This run uses the IHP SG13G2 PDK with a modified .lib file. The gates' delay, capacitance and power values were changed, so the results differ from those of the original IHP SG13G2. The other PDK files (.lef, .gds, wire RC) are unchanged.

--- src/rtl/fifo_arb_pkg.sv ---
// fifo_arb_pkg: state encoding and helpers shared by the
// FIFO write arbiter and the read-side scheduler.
`ifndef FIFO_ARB_PKG_SV
`define FIFO_ARB_PKG_SV

// Word idx of a flattened bus of w-bit words.
`define FA_SLICE(bus, idx, w) bus[(idx)*(w) +: (w)]

package fifo_arb_pkg;

  typedef enum logic {
    IDLE  = 1'b0,
    GRANT = 1'b1
  } arb_state_e;

  function automatic int clog2(input int v);
    int r;
    r = 0;
    while ((1 << r) < v) r++;
    return r;
  endfunction

endpackage

`endif

--- src/rtl/fifo_wr_arbiter_rr_pick.sv ---
// rr_pick: round-robin winner search over a doubled request
// vector, starting one place above the previous winner.
module rr_pick #(
  parameter int N  = 4,
  parameter int LW = 2
) (
  input  logic [N-1:0]  req_i,
  input  logic [LW-1:0] last_i,
  output logic [LW-1:0] winner_o,
  output logic          valid_o
);

  logic [2*N-1:0] dbl;
  int             pos;

  // Descending scan: the lowest offset above last wins.
  always_comb begin
    dbl      = {req_i, req_i};
    winner_o = '0;
    valid_o  = |req_i;
    pos      = 0;
    for (int k = N; k >= 1; k--) begin
      pos = int'(last_i) + k;
      if (dbl[pos]) winner_o = LW'(pos % N);
    end
  end

endmodule

--- src/rtl/fifo_wr_arbiter.sv ---
// fifo_wr_arbiter: round-robin owner of a sync_fifo write
// port, with a per-grant burst cap and full-flag stall.
module fifo_wr_arbiter
  import fifo_arb_pkg::*;
#(
  parameter int NUM_REQ    = 4,
  parameter int FIFO_WIDTH = 8,
  parameter int MAX_BURST  = 4
) (
  input  logic                          clk,
  input  logic                          rst,
  input  logic [NUM_REQ-1:0]            req,
  input  logic [NUM_REQ*FIFO_WIDTH-1:0] data_in,
  input  logic                          flag_full,
  output logic [NUM_REQ-1:0]            grant,
  output logic [NUM_REQ-1:0]            ack,
  output logic                          w_en,
  output logic [FIFO_WIDTH-1:0]         data_write,
  output logic                          busy
);

  localparam int IW = clog2(NUM_REQ);
  localparam int CW = clog2(MAX_BURST + 1);
  localparam logic [CW-1:0] LAST_BEAT = CW'(MAX_BURST - 1);
  localparam logic [IW-1:0] LAST_INIT = IW'(NUM_REQ - 1);

  arb_state_e           state_q, state_d;
  logic [NUM_REQ-1:0]   grant_q, grant_d;
  logic [IW-1:0]        last_q, last_d;
  logic [CW-1:0]        cnt_q, cnt_d;
  logic [IW-1:0]        win;
  logic                 win_vld;
  logic                 own_req;
  logic                 wen;
  logic [FIFO_WIDTH-1:0] own_data;

  rr_pick #(
    .N  (NUM_REQ),
    .LW (IW)
  ) u_pick (
    .req_i    (req),
    .last_i   (last_q),
    .winner_o (win),
    .valid_o  (win_vld)
  );

  // In GRANT, last_q is the owner index.
  always_comb begin
    own_req  = req[last_q];
    own_data = `FA_SLICE(data_in, last_q, FIFO_WIDTH);
    wen      = (state_q == GRANT) && own_req && !flag_full;
  end

  always_comb begin
    state_d = state_q;
    grant_d = grant_q;
    last_d  = last_q;
    cnt_d   = cnt_q;
    unique case (state_q)
      IDLE: begin
        if (win_vld) begin
          state_d = GRANT;
          grant_d = NUM_REQ'(1) << win;
          last_d  = win;
          cnt_d   = '0;
        end
      end
      GRANT: begin
        if (wen) cnt_d = cnt_q + 1'b1;
        if ((wen && cnt_q == LAST_BEAT) || !own_req) begin
          state_d = IDLE;
          grant_d = '0;
          cnt_d   = '0;
        end
      end
    endcase
  end

  always_ff @(posedge clk or posedge rst) begin
    if (rst) begin
      state_q <= IDLE;
      grant_q <= '0;
      last_q  <= LAST_INIT;
      cnt_q   <= '0;
    end else begin
      state_q <= state_d;
      grant_q <= grant_d;
      last_q  <= last_d;
      cnt_q   <= cnt_d;
    end
  end

  assign busy       = (state_q == GRANT);
  assign grant      = grant_q;
  assign w_en       = wen;
  assign ack        = grant_q & {NUM_REQ{wen}};
  assign data_write = busy ? own_data : '0;

endmodule
--- config.mk ---
export PLATFORM = ihp-sg13g2
export DESIGN_NAME = fifo_wr_arbiter
export DESIGN_NICKNAME = d
export VERILOG_FILES = /design/src/rtl/fifo_arb_pkg.sv /design/src/rtl/fifo_wr_arbiter_rr_pick.sv /design/src/rtl/fifo_wr_arbiter.sv
export SDC_FILE = /design/constraint.sdc
export NUM_CORES = 1
export LEC_CHECK = 0
export BUFFER_PORTS_ARGS = -buffer_cell sg13g2_buf_4
export CAP_MARGIN = 20
export CORE_AREA = 17 17 80 83
export CTS_BUF_LIST = sg13g2_buf_4 sg13g2_buf_8 sg13g2_buf_16
export CTS_CLUSTER_DIAMETER = 120
export CTS_CLUSTER_SIZE = 7
export DETAILED_ROUTE_END_ITERATION = 8
export DIE_AREA = 0 0 97 100
export LIB_FILES = /design/modified/sg13g2_stdcell_typ_1p20V_25C.lib
export PLACE_DENSITY = 0.72
export RECOVER_POWER = 50
export SETUP_SLACK_MARGIN = 0.05
export SLEW_MARGIN = 10
export SYNTH_ARGS = -nofsm -noshare
export SYNTH_HDL_FRONTEND = slang
export SYNTH_SLANG_ARGS = --single-unit
--- constraint.sdc ---
create_clock -name clk -period 0.8 [get_ports clk]
set_input_delay 0.08 -clock clk [delete_from_list [all_inputs] [get_ports clk]]
set_output_delay 0.08 -clock clk [all_outputs]
set_load 0.01 [all_outputs]
--- ihp-sg13g2_excerpts/config.mk ---
# From ihp-sg13g2/config.mk (excerpt)
# A value set with ?= is a default, which the design's own settings replace.
export DONT_USE_CELLS += \
sg13g2_lgcp_1 \
sg13g2_sighold \
sg13g2_slgcp_1 \
sg13g2_dfrbp_2
export IO_PLACER_V ?= Metal2
export IO_PLACER_H ?= Metal3
export MIN_ROUTING_LAYER    ?= Metal2
export MAX_ROUTING_LAYER    ?= Metal5
--- ihp-sg13g2_excerpts/tech.lef ---
# From ihp-sg13g2/lef/sg13g2_tech.lef (excerpt)
LAYER Metal1
  TYPE ROUTING ;
  DIRECTION HORIZONTAL ;
  PITCH 0.42 ;
  WIDTH 0.16 ;
END Metal1
LAYER Metal2
  TYPE ROUTING ;
  DIRECTION VERTICAL ;
  PITCH 0.48 ;
  WIDTH 0.20 ;
END Metal2
LAYER Metal3
  TYPE ROUTING ;
  DIRECTION HORIZONTAL ;
  PITCH 0.42 ;
  WIDTH 0.20 ;
END Metal3
LAYER Metal4
  TYPE ROUTING ;
  DIRECTION VERTICAL ;
  PITCH 0.48 ;
  WIDTH 0.20 ;
END Metal4
LAYER Metal5
  TYPE ROUTING ;
  DIRECTION HORIZONTAL ;
  PITCH 0.42 ;
  WIDTH 0.20 ;
END Metal5
# From ihp-sg13g2/lef/sg13g2_stdcell.lef (excerpt)
SITE CoreSite
  CLASS CORE ;
  SIZE 0.48 BY 3.78 ;
END CoreSite
--- ihp-sg13g2_excerpts/setRC.tcl ---
# From ihp-sg13g2/setRC.tcl (excerpt)
# kohm/um and pF/um, for estimates until the routed wires are extracted.
set_layer_rc -layer Metal2 -resistance 2.53519E-03 -capacitance 1.69121E-04
set_layer_rc -layer Metal3 -resistance 1.54329E-03 -capacitance 1.82832E-04
set_layer_rc -layer Metal4 -resistance 6.31424E-04 -capacitance 1.66454E-04
set_layer_rc -layer Metal5 -resistance 6.84051E-04 -capacitance 8.57431E-05
set_wire_rc -signal -resistance 2.07259E-03 -capacitance 1.73072E-04
set_wire_rc -clock -resistance 2.48603E-03 -capacitance 1.44812E-04
--- ihp-sg13g2_excerpts/modified/cells.lib ---
/* modified .lib (not the original values) */
/* An excerpt, not the whole library; the values are the modified ones that the flow read. It holds,
   for a selection of cell families, the type with the most instances after synthesis of run 1. It
   also covers part of the worst setup path after synthesis of run 1. Delay tables are given for
   some arcs of that path, cut to the rows and columns near its slews and loads. Where several
   tables fit an arc's edges, the slowest sets its delay; tables that set no delay on this path are
   left out. The other tables are samples, cut to their first index points. Everything else is left
   out. */
/* /design/modified/sg13g2_stdcell_typ_1p20V_25C.lib (modified) */
library (sg13g2_stdcell_typ_1p20V_25C) {
  delay_model : table_lookup;
  capacitive_load_unit (1,pf);
  leakage_power_unit : "1pW";
  time_unit : "1ns";
  voltage_unit : "1V";
  nom_voltage : 1.2;
  power_lut_template (POWER_7x7ds1) {
    variable_1 : input_transition_time;
    variable_2 : total_output_net_capacitance;
  }
  lu_table_template (TIMING_DELAY_7x7ds1) {
    variable_1 : input_net_transition;
    variable_2 : total_output_net_capacitance;
  }
  power_lut_template (passive_POWER_7x1ds1) {
    variable_1 : input_transition_time;
  }
  cell (sg13g2_a21o_1) {
    area : 12.7008;
    cell_leakage_power : 367.247;
    pin (X) {
      direction : "output";
      function : "((A1*A2)+B1)";
    }
    pin (A1) {
      direction : "input";
      capacitance : 0.00277193;
    }
    pin (A2) {
      direction : "input";
      capacitance : 0.00286349;
    }
    pin (B1) {
      direction : "input";
      capacitance : 0.00268426;
    }
  }
  cell (sg13g2_a22oi_1) {
    area : 10.8486;
    pin (Y) {
      direction : "output";
      function : "!((A1*A2)+(B1*B2))";
      timing () {
        related_pin : "A2";
        timing_sense : negative_unate;
        timing_type : combinational;
        when : "(A1 * B1)";
        cell_rise (TIMING_DELAY_7x7ds1) {
          index_1 ("0.0186, 0.0966");
          index_2 ("0.001, 0.0234, 0.039");
          values ( \
            "0.0460436, 0.144128, 0.211232", \
            "0.0685779, 0.169463, 0.236982" \
          );
        }
      }
    }
    pin (A1) {
      direction : "input";
      capacitance : 0.00316568;
    }
    pin (A2) {
      direction : "input";
      capacitance : 0.0031576;
    }
    pin (B1) {
      direction : "input";
      capacitance : 0.00309863;
    }
    pin (B2) {
      direction : "input";
      capacitance : 0.0030757;
    }
  }
  cell (sg13g2_and2_1) {
    area : 9.072;
    cell_leakage_power : 233.937;
    pin (X) {
      direction : "output";
      function : "(A*B)";
      timing () {
        related_pin : "A";
        timing_sense : positive_unate;
        timing_type : combinational;
        cell_rise (TIMING_DELAY_7x7ds1) {
          index_1 ("0.0186, 0.0966, 0.174");
          index_2 ("0.001, 0.0234");
          values ( \
            "0.0444193, 0.0905049", \
            "0.0659864, 0.112724", \
            "0.0801394, 0.127431" \
          );
        }
      }
      internal_power () {
        related_pin : "B";
        rise_power (POWER_7x7ds1) {
          index_1 ("0.0186, 0.0966");
          index_2 ("0.001, 0.0234");
          values ( \
            "0.00715165, 0.00751999", \
            "0.00692602, 0.00725576" \
          );
        }
      }
    }
    pin (A) {
      direction : "input";
      capacitance : 0.0021866;
    }
    pin (B) {
      direction : "input";
      capacitance : 0.00218106;
    }
  }
  cell (sg13g2_buf_2) {
    area : 9.072;
    cell_leakage_power : 337.674;
    pin (X) {
      direction : "output";
      function : "A";
      timing () {
        related_pin : "A";
        timing_sense : positive_unate;
        timing_type : combinational;
        cell_rise (TIMING_DELAY_7x7ds1) {
          index_1 ("0.0186, 0.0966");
          index_2 ("0.001, 0.0468, 0.078");
          values ( \
            "0.0611144, 0.13756, 0.185264", \
            "0.101924, 0.179548, 0.2272" \
          );
        }
      }
    }
    pin (A) {
      direction : "input";
      capacitance : 0.00267165;
    }
  }
  cell (sg13g2_dfrbpq_1) {
    area : 48.9888;
    cell_leakage_power : 1143.56;
    pin (Q) {
      direction : "output";
      function : "IQ";
      timing () {
        related_pin : "CLK";
        timing_sense : non_unate;
        timing_type : rising_edge;
        cell_rise (TIMING_DELAY_7x7ds1) {
          index_1 ("0.0186, 0.0966, 0.174");
          index_2 ("0.001, 0.0234");
          values ( \
            "0.103166, 0.146227", \
            "0.127963, 0.171403", \
            "0.144904, 0.188265" \
          );
        }
      }
    }
    pin (CLK) {
      direction : "input";
      capacitance : 0.00210496;
      internal_power () {
        rise_power (passive_POWER_7x1ds1) {
          index_1 ("0.0186, 0.0966, 0.174");
          values ( \
            "0.0108259, 0.0104473, 0.0104732" \
          );
        }
      }
    }
    pin (D) {
      direction : "input";
      capacitance : 0.00107891;
    }
    pin (RESET_B) {
      direction : "input";
      capacitance : 0.00386586;
    }
    ff (IQ,IQN) {
      clear : "RESET_B'";
      clocked_on : "CLK";
      next_state : "D";
    }
  }
  cell (sg13g2_inv_1) {
    area : 5.4432;
    cell_leakage_power : 165.698;
    pin (Y) {
      direction : "output";
      function : "!(A)";
      timing () {
        related_pin : "A";
        timing_sense : negative_unate;
        timing_type : combinational;
        cell_rise (TIMING_DELAY_7x7ds1) {
          index_1 ("0.0186, 0.0966");
          index_2 ("0.001, 0.0234, 0.039");
          values ( \
            "0.0148066, 0.0611258, 0.0922586", \
            "0.02868, 0.0917129, 0.124086" \
          );
        }
      }
    }
    pin (A) {
      direction : "input";
      capacitance : 0.0029248;
    }
  }
  cell (sg13g2_mux2_1) {
    area : 18.144;
    pin (X) {
      direction : "output";
      function : "(!S*A0)+(S*A1)";
      timing () {
        related_pin : "S";
        timing_sense : negative_unate;
        timing_type : combinational;
        when : "(A0 * !A1)";
        cell_fall (TIMING_DELAY_7x7ds1) {
          index_1 ("0.0186, 0.0966");
          index_2 ("0.001, 0.0234, 0.039");
          values ( \
            "0.156626, 0.231293, 0.272116", \
            "0.194351, 0.268937, 0.309898" \
          );
        }
      }
    }
    pin (A0) {
      direction : "input";
      capacitance : 0.00236347;
    }
    pin (A1) {
      direction : "input";
      capacitance : 0.00245192;
    }
    pin (S) {
      direction : "input";
      capacitance : 0.00429276;
    }
  }
  cell (sg13g2_mux4_1) {
    area : 38.1024;
    cell_leakage_power : 1171.74;
    pin (X) {
      direction : "output";
      function : "(A0*(!S0*!S1))+(A1*(S0*!S1))+(A2*(!S0*S1))+(A3*(S0*S1))";
      internal_power () {
        related_pin : "S1";
        rise_power (POWER_7x7ds1) {
          index_1 ("0.0186, 0.0966, 0.174");
          index_2 ("0.001, 0.0234");
          values ( \
            "0.0110803, 0.0115261", \
            "0.0115175, 0.0120575", \
            "0.0119227, 0.0123311" \
          );
        }
      }
    }
    pin (A0) {
      direction : "input";
      capacitance : 0.00236504;
    }
    pin (A1) {
      direction : "input";
      capacitance : 0.00234578;
    }
    pin (A2) {
      direction : "input";
      capacitance : 0.00236389;
    }
    pin (A3) {
      direction : "input";
      capacitance : 0.00241639;
    }
    pin (S0) {
      direction : "input";
      capacitance : 0.00701146;
    }
    pin (S1) {
      direction : "input";
      capacitance : 0.00426534;
    }
  }
  cell (sg13g2_nand2_1) {
    area : 7.2576;
    cell_leakage_power : 203.114;
    pin (Y) {
      direction : "output";
      function : "!(A*B)";
      timing () {
        related_pin : "A";
        timing_sense : negative_unate;
        timing_type : combinational;
        cell_rise (TIMING_DELAY_7x7ds1) {
          index_1 ("0.0186, 0.0966, 0.174");
          index_2 ("0.001, 0.0234");
          values ( \
            "0.0229452, 0.0877289", \
            "0.0441427, 0.130808", \
            "0.0547211, 0.164941" \
          );
        }
      }
    }
    pin (A) {
      direction : "input";
      capacitance : 0.00253962;
    }
    pin (B) {
      direction : "input";
      capacitance : 0.00262075;
    }
  }
  cell (sg13g2_nor2_1) {
    area : 7.2576;
    cell_leakage_power : 140.141;
    pin (Y) {
      direction : "output";
      function : "!(A+B)";
    }
    pin (A) {
      direction : "input";
      capacitance : 0.00203726;
    }
    pin (B) {
      direction : "input";
      capacitance : 0.00195577;
    }
  }
  cell (sg13g2_nor4_2) {
    area : 21.7728;
    pin (Y) {
      direction : "output";
      function : "!(A+B+C+D)";
      timing () {
        related_pin : "B";
        timing_sense : negative_unate;
        timing_type : combinational;
        cell_rise (TIMING_DELAY_7x7ds1) {
          index_1 ("0.0966, 0.174");
          index_2 ("0.001, 0.0468");
          values ( \
            "0.126501, 0.391592", \
            "0.142353, 0.411976" \
          );
        }
      }
    }
    pin (A) {
      direction : "input";
      capacitance : 0.00385845;
    }
    pin (B) {
      direction : "input";
      capacitance : 0.0038305;
    }
    pin (C) {
      direction : "input";
      capacitance : 0.00380028;
    }
    pin (D) {
      direction : "input";
      capacitance : 0.00370776;
    }
  }
  cell (sg13g2_o21ai_1) {
    area : 9.072;
    cell_leakage_power : 206.423;
    pin (Y) {
      direction : "output";
      function : "!((A1+A2)*B1)";
      timing () {
        related_pin : "A1";
        timing_sense : negative_unate;
        timing_type : combinational;
        cell_fall (TIMING_DELAY_7x7ds1) {
          index_1 ("0.0966, 0.174");
          index_2 ("0.001, 0.0234, 0.039");
          values ( \
            "0.0819977, 0.197742, 0.270743", \
            "0.100672, 0.231054, 0.306939" \
          );
        }
      }
    }
    pin (A1) {
      direction : "input";
      capacitance : 0.00266352;
    }
    pin (A2) {
      direction : "input";
      capacitance : 0.00263907;
    }
    pin (B1) {
      direction : "input";
      capacitance : 0.00253561;
    }
  }
  cell (sg13g2_or2_1) {
    area : 9.072;
    cell_leakage_power : 145.917;
    pin (X) {
      direction : "output";
      function : "(A+B)";
      timing () {
        related_pin : "A";
        timing_sense : positive_unate;
        timing_type : combinational;
        cell_rise (TIMING_DELAY_7x7ds1) {
          index_1 ("0.0186, 0.0966");
          index_2 ("0.001, 0.0234, 0.039");
          values ( \
            "0.0518574, 0.112554, 0.152512", \
            "0.086048, 0.147226, 0.187233" \
          );
        }
      }
    }
    pin (A) {
      direction : "input";
      capacitance : 0.0021725;
    }
    pin (B) {
      direction : "input";
      capacitance : 0.00202147;
    }
  }
}
The following results are with the modified .lib, not the original.
* Word-level counts from Yosys, hierarchy flattened
Cells that the tools add are included.
Cells by class: order comparisons 5, add/subtract/negate cells 5, muxes and demuxes 29, shift operators 2, bitwise operators 2, reductions and logical operators 10, equal/unequal tests 4
Operators by type and width (number):
- < comparator 32 x 5 -> 1 bit, second input constant | 4
- indexed part select 32 x 6 -> 8 bit | 1
- binary-select mux 1 bit (select 3 bit) | 4
- 2-to-1 mux 1 bit | 11
- 2-to-1 mux 3 bit | 3
- 2-to-1 mux 2 bit | 4
- 2-to-1 mux 4 bit | 2
- 2-to-1 mux 8 bit | 1
- case mux 4 bit (2 select lines) | 1
- adder 2 x 2 -> 3 bit, second input constant | 2
- case mux 3 bit (2 select lines) | 1
- AND reduction 2 bit | 3
- adder 2 x 3 -> 4 bit, second input constant | 1
- AND 4 bit | 1
- inequality test 2 x 1 -> 1 bit, second input constant | 2
- OR reduction 4 bit | 1
- << shifter 1 x 2 -> 4 bit, first input constant | 1
- adder 2 x 1 -> 3 bit, second input constant | 1
- adder 3 x 1 -> 3 bit, second input constant | 1
- == test 3 x 2 -> 1 bit, second input constant | 1
- logical AND 1 bit | 3
- < comparator 2 x 3 -> 1 bit, second input constant | 1
- inequality test 3 x 1 -> 1 bit, second input constant | 1
- binary-select mux 1 bit (select 2 bit) | 1
- 4 further kinds | 5
Storage, ports and cells: word-level logic and storage cells 61, bits in registers 10, output and inout bits 18, input port bits 39

* Depth between registers and ports, before layout
Gate-level depths: netlist of run 1.
depth in word-level cells 11, gate-level depth with buffers 6, mapped depth without buffers 5

* Hierarchy
A second synthesis of run 1 with hierarchy kept.
Second synthesis, totals: cell total of the unflattened synthesis 95, area, all modules 1525.8 um^2
By module, submodules not included:
- fifo_wr_arbiter | area an instance 1384.3 um^2, cells an instance 80, instances 1, seq. area each 489.9 um^2
- rr_pick | area an instance 141.5 um^2, cells an instance 15, instances 1, seq. area each 0.0 um^2

* Worst setup path before layout of run 1
No wires, ideal clock.
kind register -> register, start register last_q[0], end register grant_q[0] (netlist: grant[0]), path slack -0.045 ns, arrival time 0.769 ns, path buffers 0, period minus slack after synthesis 0.845 ns, stages on the path, launching flop included 6, data required time 0.724 ns, setup time 0.076 ns, path through dfrbpq_1 > mux2_1 > a22oi_1 > o21ai_1 > nor4_2 > a21o_1
Between the ends: word-level cells in the longest chain between the ends 11, elaborated cells on any way between the ends 32, classes of those cells add/sub (4); eq/ne (1); shift (1); mux (20); reduce/logical (6)
RTL lines:
- start: declaration | RTL line fifo_wr_arbiter.sv:29 | logic [IW-1:0] last_q, last_d;
- start signal: assignment | RTL line fifo_wr_arbiter.sv:88 | last_q <= last_d;
- adder 2 x 3 -> 4 bit | RTL line fifo_wr_arbiter_rr_pick.sv:23 | pos = int'(last_i) + k;
- binary-select mux 1 bit (select 3 bit) | RTL line fifo_wr_arbiter_rr_pick.sv:24 | if (dbl[pos]) winner_o = LW'(pos % N);
- 2-to-1 mux 1 bit (implied by the code) (2 in a row) | RTL line fifo_wr_arbiter_rr_pick.sv:24
- 2-to-1 mux 2 bit (4 in a row) | RTL line fifo_wr_arbiter_rr_pick.sv:24
- << shifter 1 x 2 -> 4 bit | RTL line fifo_wr_arbiter.sv:63 | grant_d = NUM_REQ'(1) << win;
- 2-to-1 mux 4 bit | RTL line fifo_wr_arbiter.sv:61 | if (win_vld) begin
- case mux 4 bit (2 select lines) | RTL line fifo_wr_arbiter.sv:59 | unique case (state_q)
- end signal: assignment | RTL line fifo_wr_arbiter.sv:87 | grant_q <= grant_d;
- end: declaration | RTL line fifo_wr_arbiter.sv:28 | logic [NUM_REQ-1:0] grant_q, grant_d;
Parallel ways exist; a longest one is shown, timed or not. The select of a mux whose other input is x is not followed. A chain may end at the register's enable or synchronous reset.

* Worst setup path after layout of run 1
start register last_q[0], end output ack[3]
Between the ends: word-level cells in the longest chain between the ends 5
RTL lines:
- binary-select mux 1 bit (select 2 bit) | RTL line fifo_wr_arbiter.sv:49 | own_req = req[last_q];
- 2-to-1 mux 1 bit (implied by the code) | RTL line fifo_wr_arbiter.sv:49
- logical AND 1 bit (2 in a row) | RTL line fifo_wr_arbiter.sv:51 | wen = (state_q == GRANT) && own_req && !flag_full;
- AND 4 bit | RTL line fifo_wr_arbiter.sv:96 | assign ack = grant_q & {NUM_REQ{wen}};
- end: declaration | RTL line fifo_wr_arbiter.sv:16 | output logic [NUM_REQ-1:0] ack,
No other way between the ends. The select of a mux whose other input is x is not followed.

* Cells and area after synthesis of run 1, for the excerpt's cell types
Cells by type:
- and2_1 | number 14, total area 127.0 um^2
- dfrbpq_1 | number 10, total area 489.9 um^2
- nor2_1 | number 10, total area 72.6 um^2
- mux4_1 | number 8, total area 304.8 um^2
- o21ai_1 | number 6, total area 54.4 um^2
- a21o_1 | number 5, total area 63.5 um^2
- nand2_1 | number 4, total area 29.0 um^2
- mux2_1 | number 3, total area 54.4 um^2
- inv_1 | number 3, total area 16.3 um^2
- buf_2 | number 2, total area 18.1 um^2
- nor4_2 | number 1, total area 21.8 um^2
- a22oi_1 | number 1, total area 10.8 um^2
- or2_1 | number 1, total area 9.1 um^2
- types not in the excerpt (10) | number 18, total area 177.8 um^2
- all cells | number 86, total area 1449.7 um^2

* Worst setup path after synthesis of run 1, arc by arc
No wires, ideal clock.
Start of the path: kind register -> register, launch clock arrival 0.0000 ns
Arcs:
- dfrbpq_1 | timing arc CLK->Q, transitions rise->rise, input transition 0.0000 ns, fanout 4, output load 0.0136 pF, arc delay 0.1214 ns, arrival at the output 0.1214 ns
- mux2_1 | timing arc S->X, transitions rise->fall, input transition 0.0432 ns, fanout 1, output load 0.0031 pF, arc delay 0.1755 ns, arrival at the output 0.2969 ns
- a22oi_1 | timing arc A2->Y, transitions fall->rise, input transition 0.0396 ns, fanout 6, output load 0.0138 pF, arc delay 0.1084 ns, arrival at the output 0.4052 ns
- o21ai_1 | timing arc A1->Y, transitions rise->fall, input transition 0.1150 ns, fanout 5, output load 0.0145 pF, arc delay 0.1584 ns, arrival at the output 0.5636 ns
- nor4_2 | timing arc B->Y, transitions fall->rise, input transition 0.1228 ns, fanout 1, output load 0.0028 pF, arc delay 0.1421 ns, arrival at the output 0.7057 ns
- a21o_1 | timing arc B1->X, transitions rise->rise, input transition 0.0903 ns, fanout 1, output load 0.0011 pF, arc delay 0.0633 ns, arrival at the output 0.7690 ns
At the end point: arrival time 0.7690 ns, data required time 0.7240 ns, path slack -0.0450 ns

The following results are with the modified .lib, not the original.
==> results of run 1 <==
[cells in the mapped netlist, types with 2 or more instances]
cell	n
a21o_1	5
a21oi_1	3
and2_1	14
buf_2	2
dfrbpq_1	10
inv_1	3
mux2_1	3
mux4_1	8
nand2_1	4
nand2b_1	3
nor2_1	10
nor2b_1	4
nor4_1	2
o21ai_1	6
[cell type report]
cell class              count  area [sq um]
repair buffers             73          1020
fillers                   197          1260
flip-flops and latches     10           494
multi-input cells          70           933
clock buffers               3          43.5
clock inverters             1          5.44
inverters                   3          18.1
[power by group through the flow]
stage               combinational, mW  clock, mW  sequential [mW]
floorplan                        1.25          0             1.04
global placement                 2.04          0             1.05
detailed placement               2.09          0             1.05
CTS                              2.16      0.251             1.05
global route                     2.38      0.272             1.08
finish                           2.23      0.243             1.05
[timing repair]
action,4_1_cts,5_1_grt
pin swaps,5,8
resized for setup,4,11
endpoints found under the hold margin,0,0
setup buffers,3,1
endpoints found under the setup margin,20,22
hold buffers,0,0
[kinds of logic after synthesis]
family	synth area share [%]
buffers and inverters	2.88
muxes	24.8
AOI/OAI and AO/OA	11.8
and+or+nand+nor	26.8
DFF	33.8
[final timing paths]
kind,startpoint,cells after the start,to
worst max-delay path,last_q[0],5,ack[3]
worst min-delay path,flag_full,3,cnt_q[0]
worst max register to register,last_q[0],6,grant[0]
worst min register to register,cnt_q[2],2,cnt_q[2]
max in group asynchronous,rst,3,grant[1]
min in group asynchronous,rst,2,cnt_q[0]
[per-layer routing]
layer   share of wire [%]  routed length, um  vias up
Metal5                  0                  0        -
Metal4                2.0                 87        0
Metal3                 48               2070       15
Metal2                 50               2160      381
Metal1                  -                  -      477
[flip-flops by register name, indices dropped and copies added (netlist names)]
signal  flops
grant       4
cnt_q       3
last_q      2
busy        1
[layout by cell type, fill, tap and decap left out, types with 2 or more instances in the layout]
cell type	instances
o21ai_1	6
buf_4	55
nor2_2	2
nor2b_1	4
buf_1	12
buf_2	3
dfrbpq_2	2
and2_1	13
a21oi_1	2
nor2_1	8
mux2_1	3
a21o_1	5
nand2_1	4
dfrbpq_1	8
buf_8	4
mux4_1	8
nor4_1	2
nand2b_1	3
inv_1	3
[worst register-to-register path, stage by stage, from the launching register on]
cell and delay (ps):
dfrbpq_2 140, mux2_1 180, a22oi_1 110, buf_1 120
o21ai_1 100, nor4_2 130, a21o_1 70
==> impl_metrics.toml, run 1 <==
[yosys]
ys_seq_elements = 10
syn_nets = 125
syn_inst = 86
yosysWarnings = 1
synth_flop_cell = "dfrbpq_1"
post-synth-top-area-cell = "dfrbpq_1"
yosys.area.top_type_share_pct = 33.8
avgSynthCellArea_sq_um = 16.9
syn-cell-area_sq_mm = 0.00145
synth_area_leaders = "dfrbpq_1 (34%), mux4_1 (21%), and2_1 (8.8%)"
synth_cell_types = 23
ys_seq_area_share_pct = 33.8

[sta]
post-route-period-util_pct = 117
hold_violations = 0
rsz0062_at_grt = "true"
fin_ws_ps = -135
fin_skew_ps = 2.90
drv_fanout = 0
slew_violations = 0
period_minus_slack_ps = 935
setup_violations = 20
max_slew_margin_pct = 90.1
fmax_mhz = 1070
whs_ps = 71.2
worst_slew_pin_slew_ps = 247
setup_tns_ps = -1950

[critical_path]
crit_buf_inv = 1
cp_max_fo = 6
rrSetupSlack_ps = -140
crit_path_end_kind = "output pin"
cp_data_required_time_ps = 720
crit_arrival_ps = 860
criticalPathCategory = "reg -> out"
critPathLaunchType = "flop"
cp_slowest_stage_delay_ps = 180
crit_chain = "mux2_1 > a22oi_1 > nor2_2 > and2_2 > buf_8"
cp_slowest_cell = "mux2_1"
path_delay_family = "multiplexers"

[power_and_ir_drop]
p_clk_share_pct = 6.9
p_sw_mw = 0.949
p_per_area_mw_per_mm2 = 1400
p_seq_share_pct = 29.9
p_int_mw = 2.57
p_sw_share_pct = 26.9
p_total_mw = 3.52
vdd_drop_max_v = 0.00715
combPwrFrac_pct = 63.2
p_leak_nw = 157

[place]
dpl_cell_area_sq_mm = 0.00236
gp_congestion = 0.587
hpwlAfterDp_mm = 3.81
dp_slack_ps = -55.6
portBuffers = 56
dp.cells = 153

[run_status]
violations = "negative setup slack"
status = "finished with violations"

[cts]
cts_made_buffers = 3
htree_num_levels = 1
clockRootBuffer = "buf_4"
clk_latency_ps = 180
cts_tree = "done"
cts_sinks = 10
path_clk_slew_ps = 40
clockBufferDepth = 2

[finish]
fin_area_sq_mm = 0.00252
finalNetCount = 200
post_route_cells_drive_above_1_share_pct = 44.4
final_cells = 160
area_growth_pct = 73.6
antenna_cells = 0
utilization_pct = 66.7

[global_route]
grt_usage_pct = 6.57
grt_max_degree = 9
grt_util_metal4_pct = 0
grtUsagemetal2_pct = 16.9
busiest_layer = "Metal2"
grt_pass1_vias = 958
grtUsagemetal3_pct = 10.4
overflow = 0
grt_pass1_wl_mm = 6.70
antenna_found_initial = 0

[die]
start_util_pct = 38.4
n_tap_cell = 0
fp-row-count = 16
die_w_um = 97
ioPinCount = 57
dieArea_sq_mm = 0.00970
core-area_sq_mm = 0.00377
dieHeight_um = 100

[detailed_routing]
viasPerCell = 5.46
drc = 0
antenna_left = 0
drtPass1Iterations = 4
vias = 873
wire_per_inst_um = 27.0
drtIter0Drc = 65
wl_mm = 4.31

[min_path]
hold_class = "in -> reg"

[run]
cap_violations = 0
(Power assumes the default switching activity.)
==> run 2, diff against run 1 <==
- SETUP_SLACK_MARGIN: 0.05 -> 0.1
The following results are with the modified .lib, not the original.
==> impl_metrics.toml, run 2 (synthesis gave the netlist of run 1 again) <==
[run_status]
status = "finished with violations"
violations = "negative setup slack"

[detailed_routing]
drtIter0Drc = 35
drc = 0
antenna_left = 0
wl_mm = 4.23
viasPerCell = 5.45
drtPass1Iterations = 4
vias = 894
wire_per_inst_um = 25.8

[cts]
ctsHoldBuffers = 0
path_clk_slew_ps = 50
cts_tree = "done"
clockRootBuffer = "buf_4"
clk_latency_ps = 180
clockBufferDepth = 2
cts_made_buffers = 3
htree_num_levels = 1
cts_sinks = 10

[sta]
slew_violations = 0
drv_fanout = 0
whs_ps = 82.1
rsz0062_at_grt = "true"
setup_violations = 22
worst_slew_pin_slew_ps = 226
fin_skew_ps = 6.95
setup_tns_ps = -2070
fin_ws_ps = -157
period_minus_slack_ps = 957
max_slew_margin_pct = 91.0
hold_violations = 0
fmax_mhz = 1040
post-route-period-util_pct = 120

[place]
hpwlAfterDp_mm = 3.60
gp_congestion = 0.599
dp.cells = 153
portBuffers = 56

[critical_path]
crit_arrival_ps = 1060
path_delay_family = "buffers and inverters"
cp_slowest_stage_delay_ps = 160
crit_path_end_kind = "flop"
criticalPathCategory = "reg -> reg"
cp_max_fo = 5
crit_top_cell = "buf_1"
cp_slowest_cell = "a221oi_1"
critPathLaunchType = "flop"
crit_chain = "buf_1 > buf_8 > buf_1 > nand2_2 > a221oi_1 > buf_1 > nor3_1 > a21o_1"
cp_data_required_time_ps = 900
rrSetupSlack_ps = -160
crit_buf_inv = 4

[power_and_ir_drop]
p_clk_share_pct = 6.8
p_sw_share_pct = 27.2
p_per_area_mw_per_mm2 = 1420
p_leak_nw = 157
combPwrFrac_pct = 63.8
vdd_drop_max_v = 0.00902
p_sw_mw = 0.975
p_int_mw = 2.62
p_seq_share_pct = 29.5

[die]
core-area_sq_mm = 0.00377
die_w_um = 97
start_util_pct = 38.4
ioPinCount = 57
dieArea_sq_mm = 0.00970
n_tap_cell = 0
fp-row-count = 16
dieHeight_um = 100

[global_route]
grt_pass1_wl_mm = 6.33
grt_usage_pct = 6.05
grt_max_degree = 9
antenna_found_initial = 0
overflow = 0
grt_pass1_vias = 929

[finish]
area_growth_pct = 74.1
largest_reg_flops = 4
nFillCells = 192
multi_input_area_sq_um = 931
regArea_sq_um = 494
final_common_cell = "buf_4"
final_cells = 164
post_route_cells_drive_above_1_share_pct = 43.3
finalNetCount = 204
antenna_cells = 0
final_cell_mix = "buf_4 (59), buf_1 (15), and2_1 (14), nor2_1 (9)"

[min_path]
hold_class = "in -> reg"

[run]
cap_violations = 0
## run 2: layout make-up
class,count,share of cell area (%)
inverters,3,0.719
multi-input cells,70,36.9
clock buffers,3,1.73
clock inverters,1,0.216
repair buffers,77,40.9
flip-flops and latches,10,19.6
## run 2: routing by layer
metal / wire [um] / up-vias / part of all wire, % / global-route usage, %
Metal2: 2050 / 392 / 48 / 14.1
Metal1: - / 481 / - / -
Metal5: 0 / - / 0 / 0
Metal4: 76 / 0 / 1.8 / 0.107
Metal3: 2110 / 21 / 50 / 10.5
## run 2: repair_timing
item,CTS,global route
setup buffers,4,3
gates resized for setup,9,4
endpoints found under the setup margin,21,24
pin swaps,10,6
## run 2: final timing paths
path | from | to | depth (start not counted)
setup / recovery | last_q[0] | grant[1] | 8
hold / removal | flag_full | cnt_q[0] | 3
setup reg to reg | last_q[0] | grant[1] | 8
hold reg to reg | cnt_q[2] | cnt_q[2] | 2
max in group asynchronous | rst | grant[1] | 3
min in group asynchronous | rst | cnt_q[2] | 2
## run 2: stage by stage
stage               util, %  power, mW  setup slack, ps  instance area, sq um
global route           66.9       3.80             -215                  2520
global placement       62.5       3.09            -48.8                  2360
floorplan                 -       2.29           -0.817                  1460
detailed placement     62.5       3.12            -64.3                  2360
finish                 66.9       3.59             -157                  2520
CTS                    65.7       3.50             -136                  2480
## run 2: worst reg2reg max path, stage by stage (launching register included)
cell and delay (ps):
dfrbpq_2 140, buf_1 100, buf_8 90, buf_1 80, nand2_2 60, a221oi_1 160
buf_1 140, nor3_1 50, a21o_1 80
## run 2: power groups by stage
stage | Sequential, mW | Combinational, mW | Clock (mW)
after detailed placement | 1.06 | 2.07 | 0
after floorplan | 1.04 | 1.25 | 0
after global placement | 1.05 | 2.04 | 0
after global routing | 1.08 | 2.45 | 0.267
after CTS | 1.05 | 2.19 | 0.250
final | 1.06 | 2.29 | 0.243
==> run 3, diff against run 2 <==
- MAX_ROUTING_LAYER: not set -> Metal4
- PLACE_DENSITY: 0.72 -> 0.74
- SYNTH_HIERARCHICAL: not set -> 1
The following results are with the modified .lib, not the original.
==> impl_metrics.toml, run 3 <==
[die]
core-area_sq_mm = 0.00377
dieArea_sq_mm = 0.00970
fp-row-count = 16
ioPinCount = 57
start_util_pct = 40.4
n_tap_cell = 0
dieHeight_um = 100
die_w_um = 97

[critical_path]
r2r-end = "cnt_q[0]"
reg2reg_depth = 5
crit_path_end_kind = "output pin"
cp_max_fo = 6
criticalPathCategory = "reg -> out"
rrSetupSlack_ps = -70
crit_arrival_ps = 840
critPathLaunchType = "flop"
r2r-start = "last_q[1]"
cp_data_required_time_ps = 720

[sta]
setup_violations = 19
worst_slew_pin_slew_ps = 238
slew_violations = 0
fin_ws_ps = -116
max_slew_margin_pct = 90.5
post-route-period-util_pct = 115
drv_fanout = 0
whs_ps = 178
setup_tns_ps = -1470
hold_violations = 0
fmax_mhz = 1090
rsz0062_at_grt = "true"
period_minus_slack_ps = 916
fin_skew_ps = 1.84

[power_and_ir_drop]
p_sw_mw = 0.982
p_int_mw = 2.59
p_clk_share_pct = 6.8
p_sw_share_pct = 27.5
p_per_area_mw_per_mm2 = 1380
vdd_drop_max_v = 0.00793
p_seq_share_pct = 29.9
combPwrFrac_pct = 63.2
p_leak_nw = 157

[yosys]
syn_nets = 134
avgSynthCellArea_sq_um = 16.1
yosys.area.top_type_share_pct = 32.1
synthSimpleGateAreaFrac_pct = 23.9
yosysMostFrequentCell = "and2_1"
synth_comb_area_leader = "multiplexers"
yosysWarnings = 4
synth_area_leaders = "dfrbpq_1 (32%), mux4_1 (20%), and2_1 (8.3%)"
ys_seq_area_share_pct = 32.1
ys_seq_elements = 10
synth-xor-area-share_pct = 0
synth_cell_types = 21
synth_flop_cell = "dfrbpq_1"
ys_top_cells_by_count = "and2_1 (14), dfrbpq_1 (10), a21oi_1 (9), inv_1 (8), mux4_1 (8)"
syn-cell-area_sq_mm = 0.00153
muxShareOfSynthArea_pct = 24.7
synth-compound-area-share_pct = 14.5
post-synth-top-area-cell = "dfrbpq_1"
syn_inst = 95

[run_status]
violations = "negative setup slack"
status = "finished with violations"

[global_route]
grt_pass1_wl_mm = 6.73
overflow = 0
grt_max_degree = 9
antenna_found_initial = 0
grt_pass1_vias = 968
grt_usage_pct = 9.11

[min_path]
min_to = "cnt_q[2]"
hold_class = "reg -> reg"
hold_depth = 1
min_from = "cnt_q[2]"

[detailed_routing]
drc = 0
drtPass1Iterations = 4
metal4_length_um = 21
drtIter0Drc = 41
viasPerCell = 5.30
antenna_left = 0
vias = 874
wire_per_inst_um = 26.0
metal2_length_mm = 2.50
wl_metal3_mm = 1.76
wl_mm = 4.28

[finish]
finalNetCount = 205
final_cells = 165
multi_input_area_sq_um = 983
area_growth_pct = 69.3
final_cell_mix = "buf_4 (55), and2_1 (14)"
final_common_cell = "buf_4"
nFillCells = 190
post_route_cells_drive_above_1_share_pct = 43.0
largest_reg_flops = 4
antenna_cells = 0
fin_area_sq_mm = 0.00258
regArea_sq_um = 494

[place]
dp.cells = 159
portBuffers = 56
gp_congestion = 0.736
dp_slack_ps = -47.9
dpl_cell_area_sq_mm = 0.00244
hpwlAfterDp_mm = 3.65

[cts]
cts_tree = "done"
cts_sinks = 10
clockBufferDepth = 2
cts_made_buffers = 3
path_clk_slew_ps = 40
ctsHoldBuffers = 0
htree_num_levels = 1
clockRootBuffer = "buf_4"
clk_latency_ps = 180

[run]
cap_violations = 0
[run 3: cell type report]
type,count,area share [%]
repair buffers,69,39.0
multi-input cells,74,38.1
flip-flops and latches,10,19.1
inverters,8,1.90
clock buffers,3,1.69
clock inverters,1,0.211
[run 3: how the worst max path moves through the flow]
stage,from,to,slack [ps]
6_report,last_q[1],ack[3],-120
5_1_grt,last_q[1],ack[2],-170
4_1_cts,last_q[1],ack[2],-120
3_5_place_dp,req[3],grant[2],-50
3_3_place_gp,req[3],grant[2],-40
2_1_floorplan,last_q[1],grant[2],-40
[run 3: timing repair]
| action | 4_1_cts | 5_1_grt |
|---|---|---|
| pin swaps | 5 | 5 |
| setup endpoints to repair | 22 | 23 |
| gates resized for setup | 6 | 5 |
| setup buffers | 1 | 1 |
[run 3: critical path: stages, from the launching register on]
cell and delay [ps]:
dfrbpq_2 150, mux2_1 190, a22oi_1 90, nor2_2 80
and2_1 70, buf_8 80
[run 3: power groups by stage]
stage / Combinational, mW / Sequential, mW / Clock, mW
after global placement: 2.11 / 1.05 / 0
final: 2.26 / 1.07 / 0.245
after floorplan: 1.36 / 1.04 / 0
after detailed placement: 2.16 / 1.06 / 0
after global routing: 2.41 / 1.09 / 0.271
after CTS: 2.21 / 1.06 / 0.247
[run 3: routing by layer]
metal	global-route usage (%)	share of wire (%)	vias up
Metal5	-	0	-
Metal4	0	0.49	0
Metal3	9.27	41	8
Metal2	18.0	58	372
Metal1	-	-	494
[run 3: cells by family after synthesis]
| family | count (synthesis) |
|---|---|
| buffers and inverters | 11 |
| AO/OA/AOI/OAI | 22 |
| multiplexers | 12 |
| AND/OR/NAND/NOR | 40 |
| flip-flops | 10 |
[run 3: metrics by stage]
stage,power [mW],utilization (%)
global route,3.78,68.5
global placement,3.17,64.6
detailed placement,3.23,64.6
finish,3.57,68.5
CTS,3.52,66.8
floorplan,2.39,-
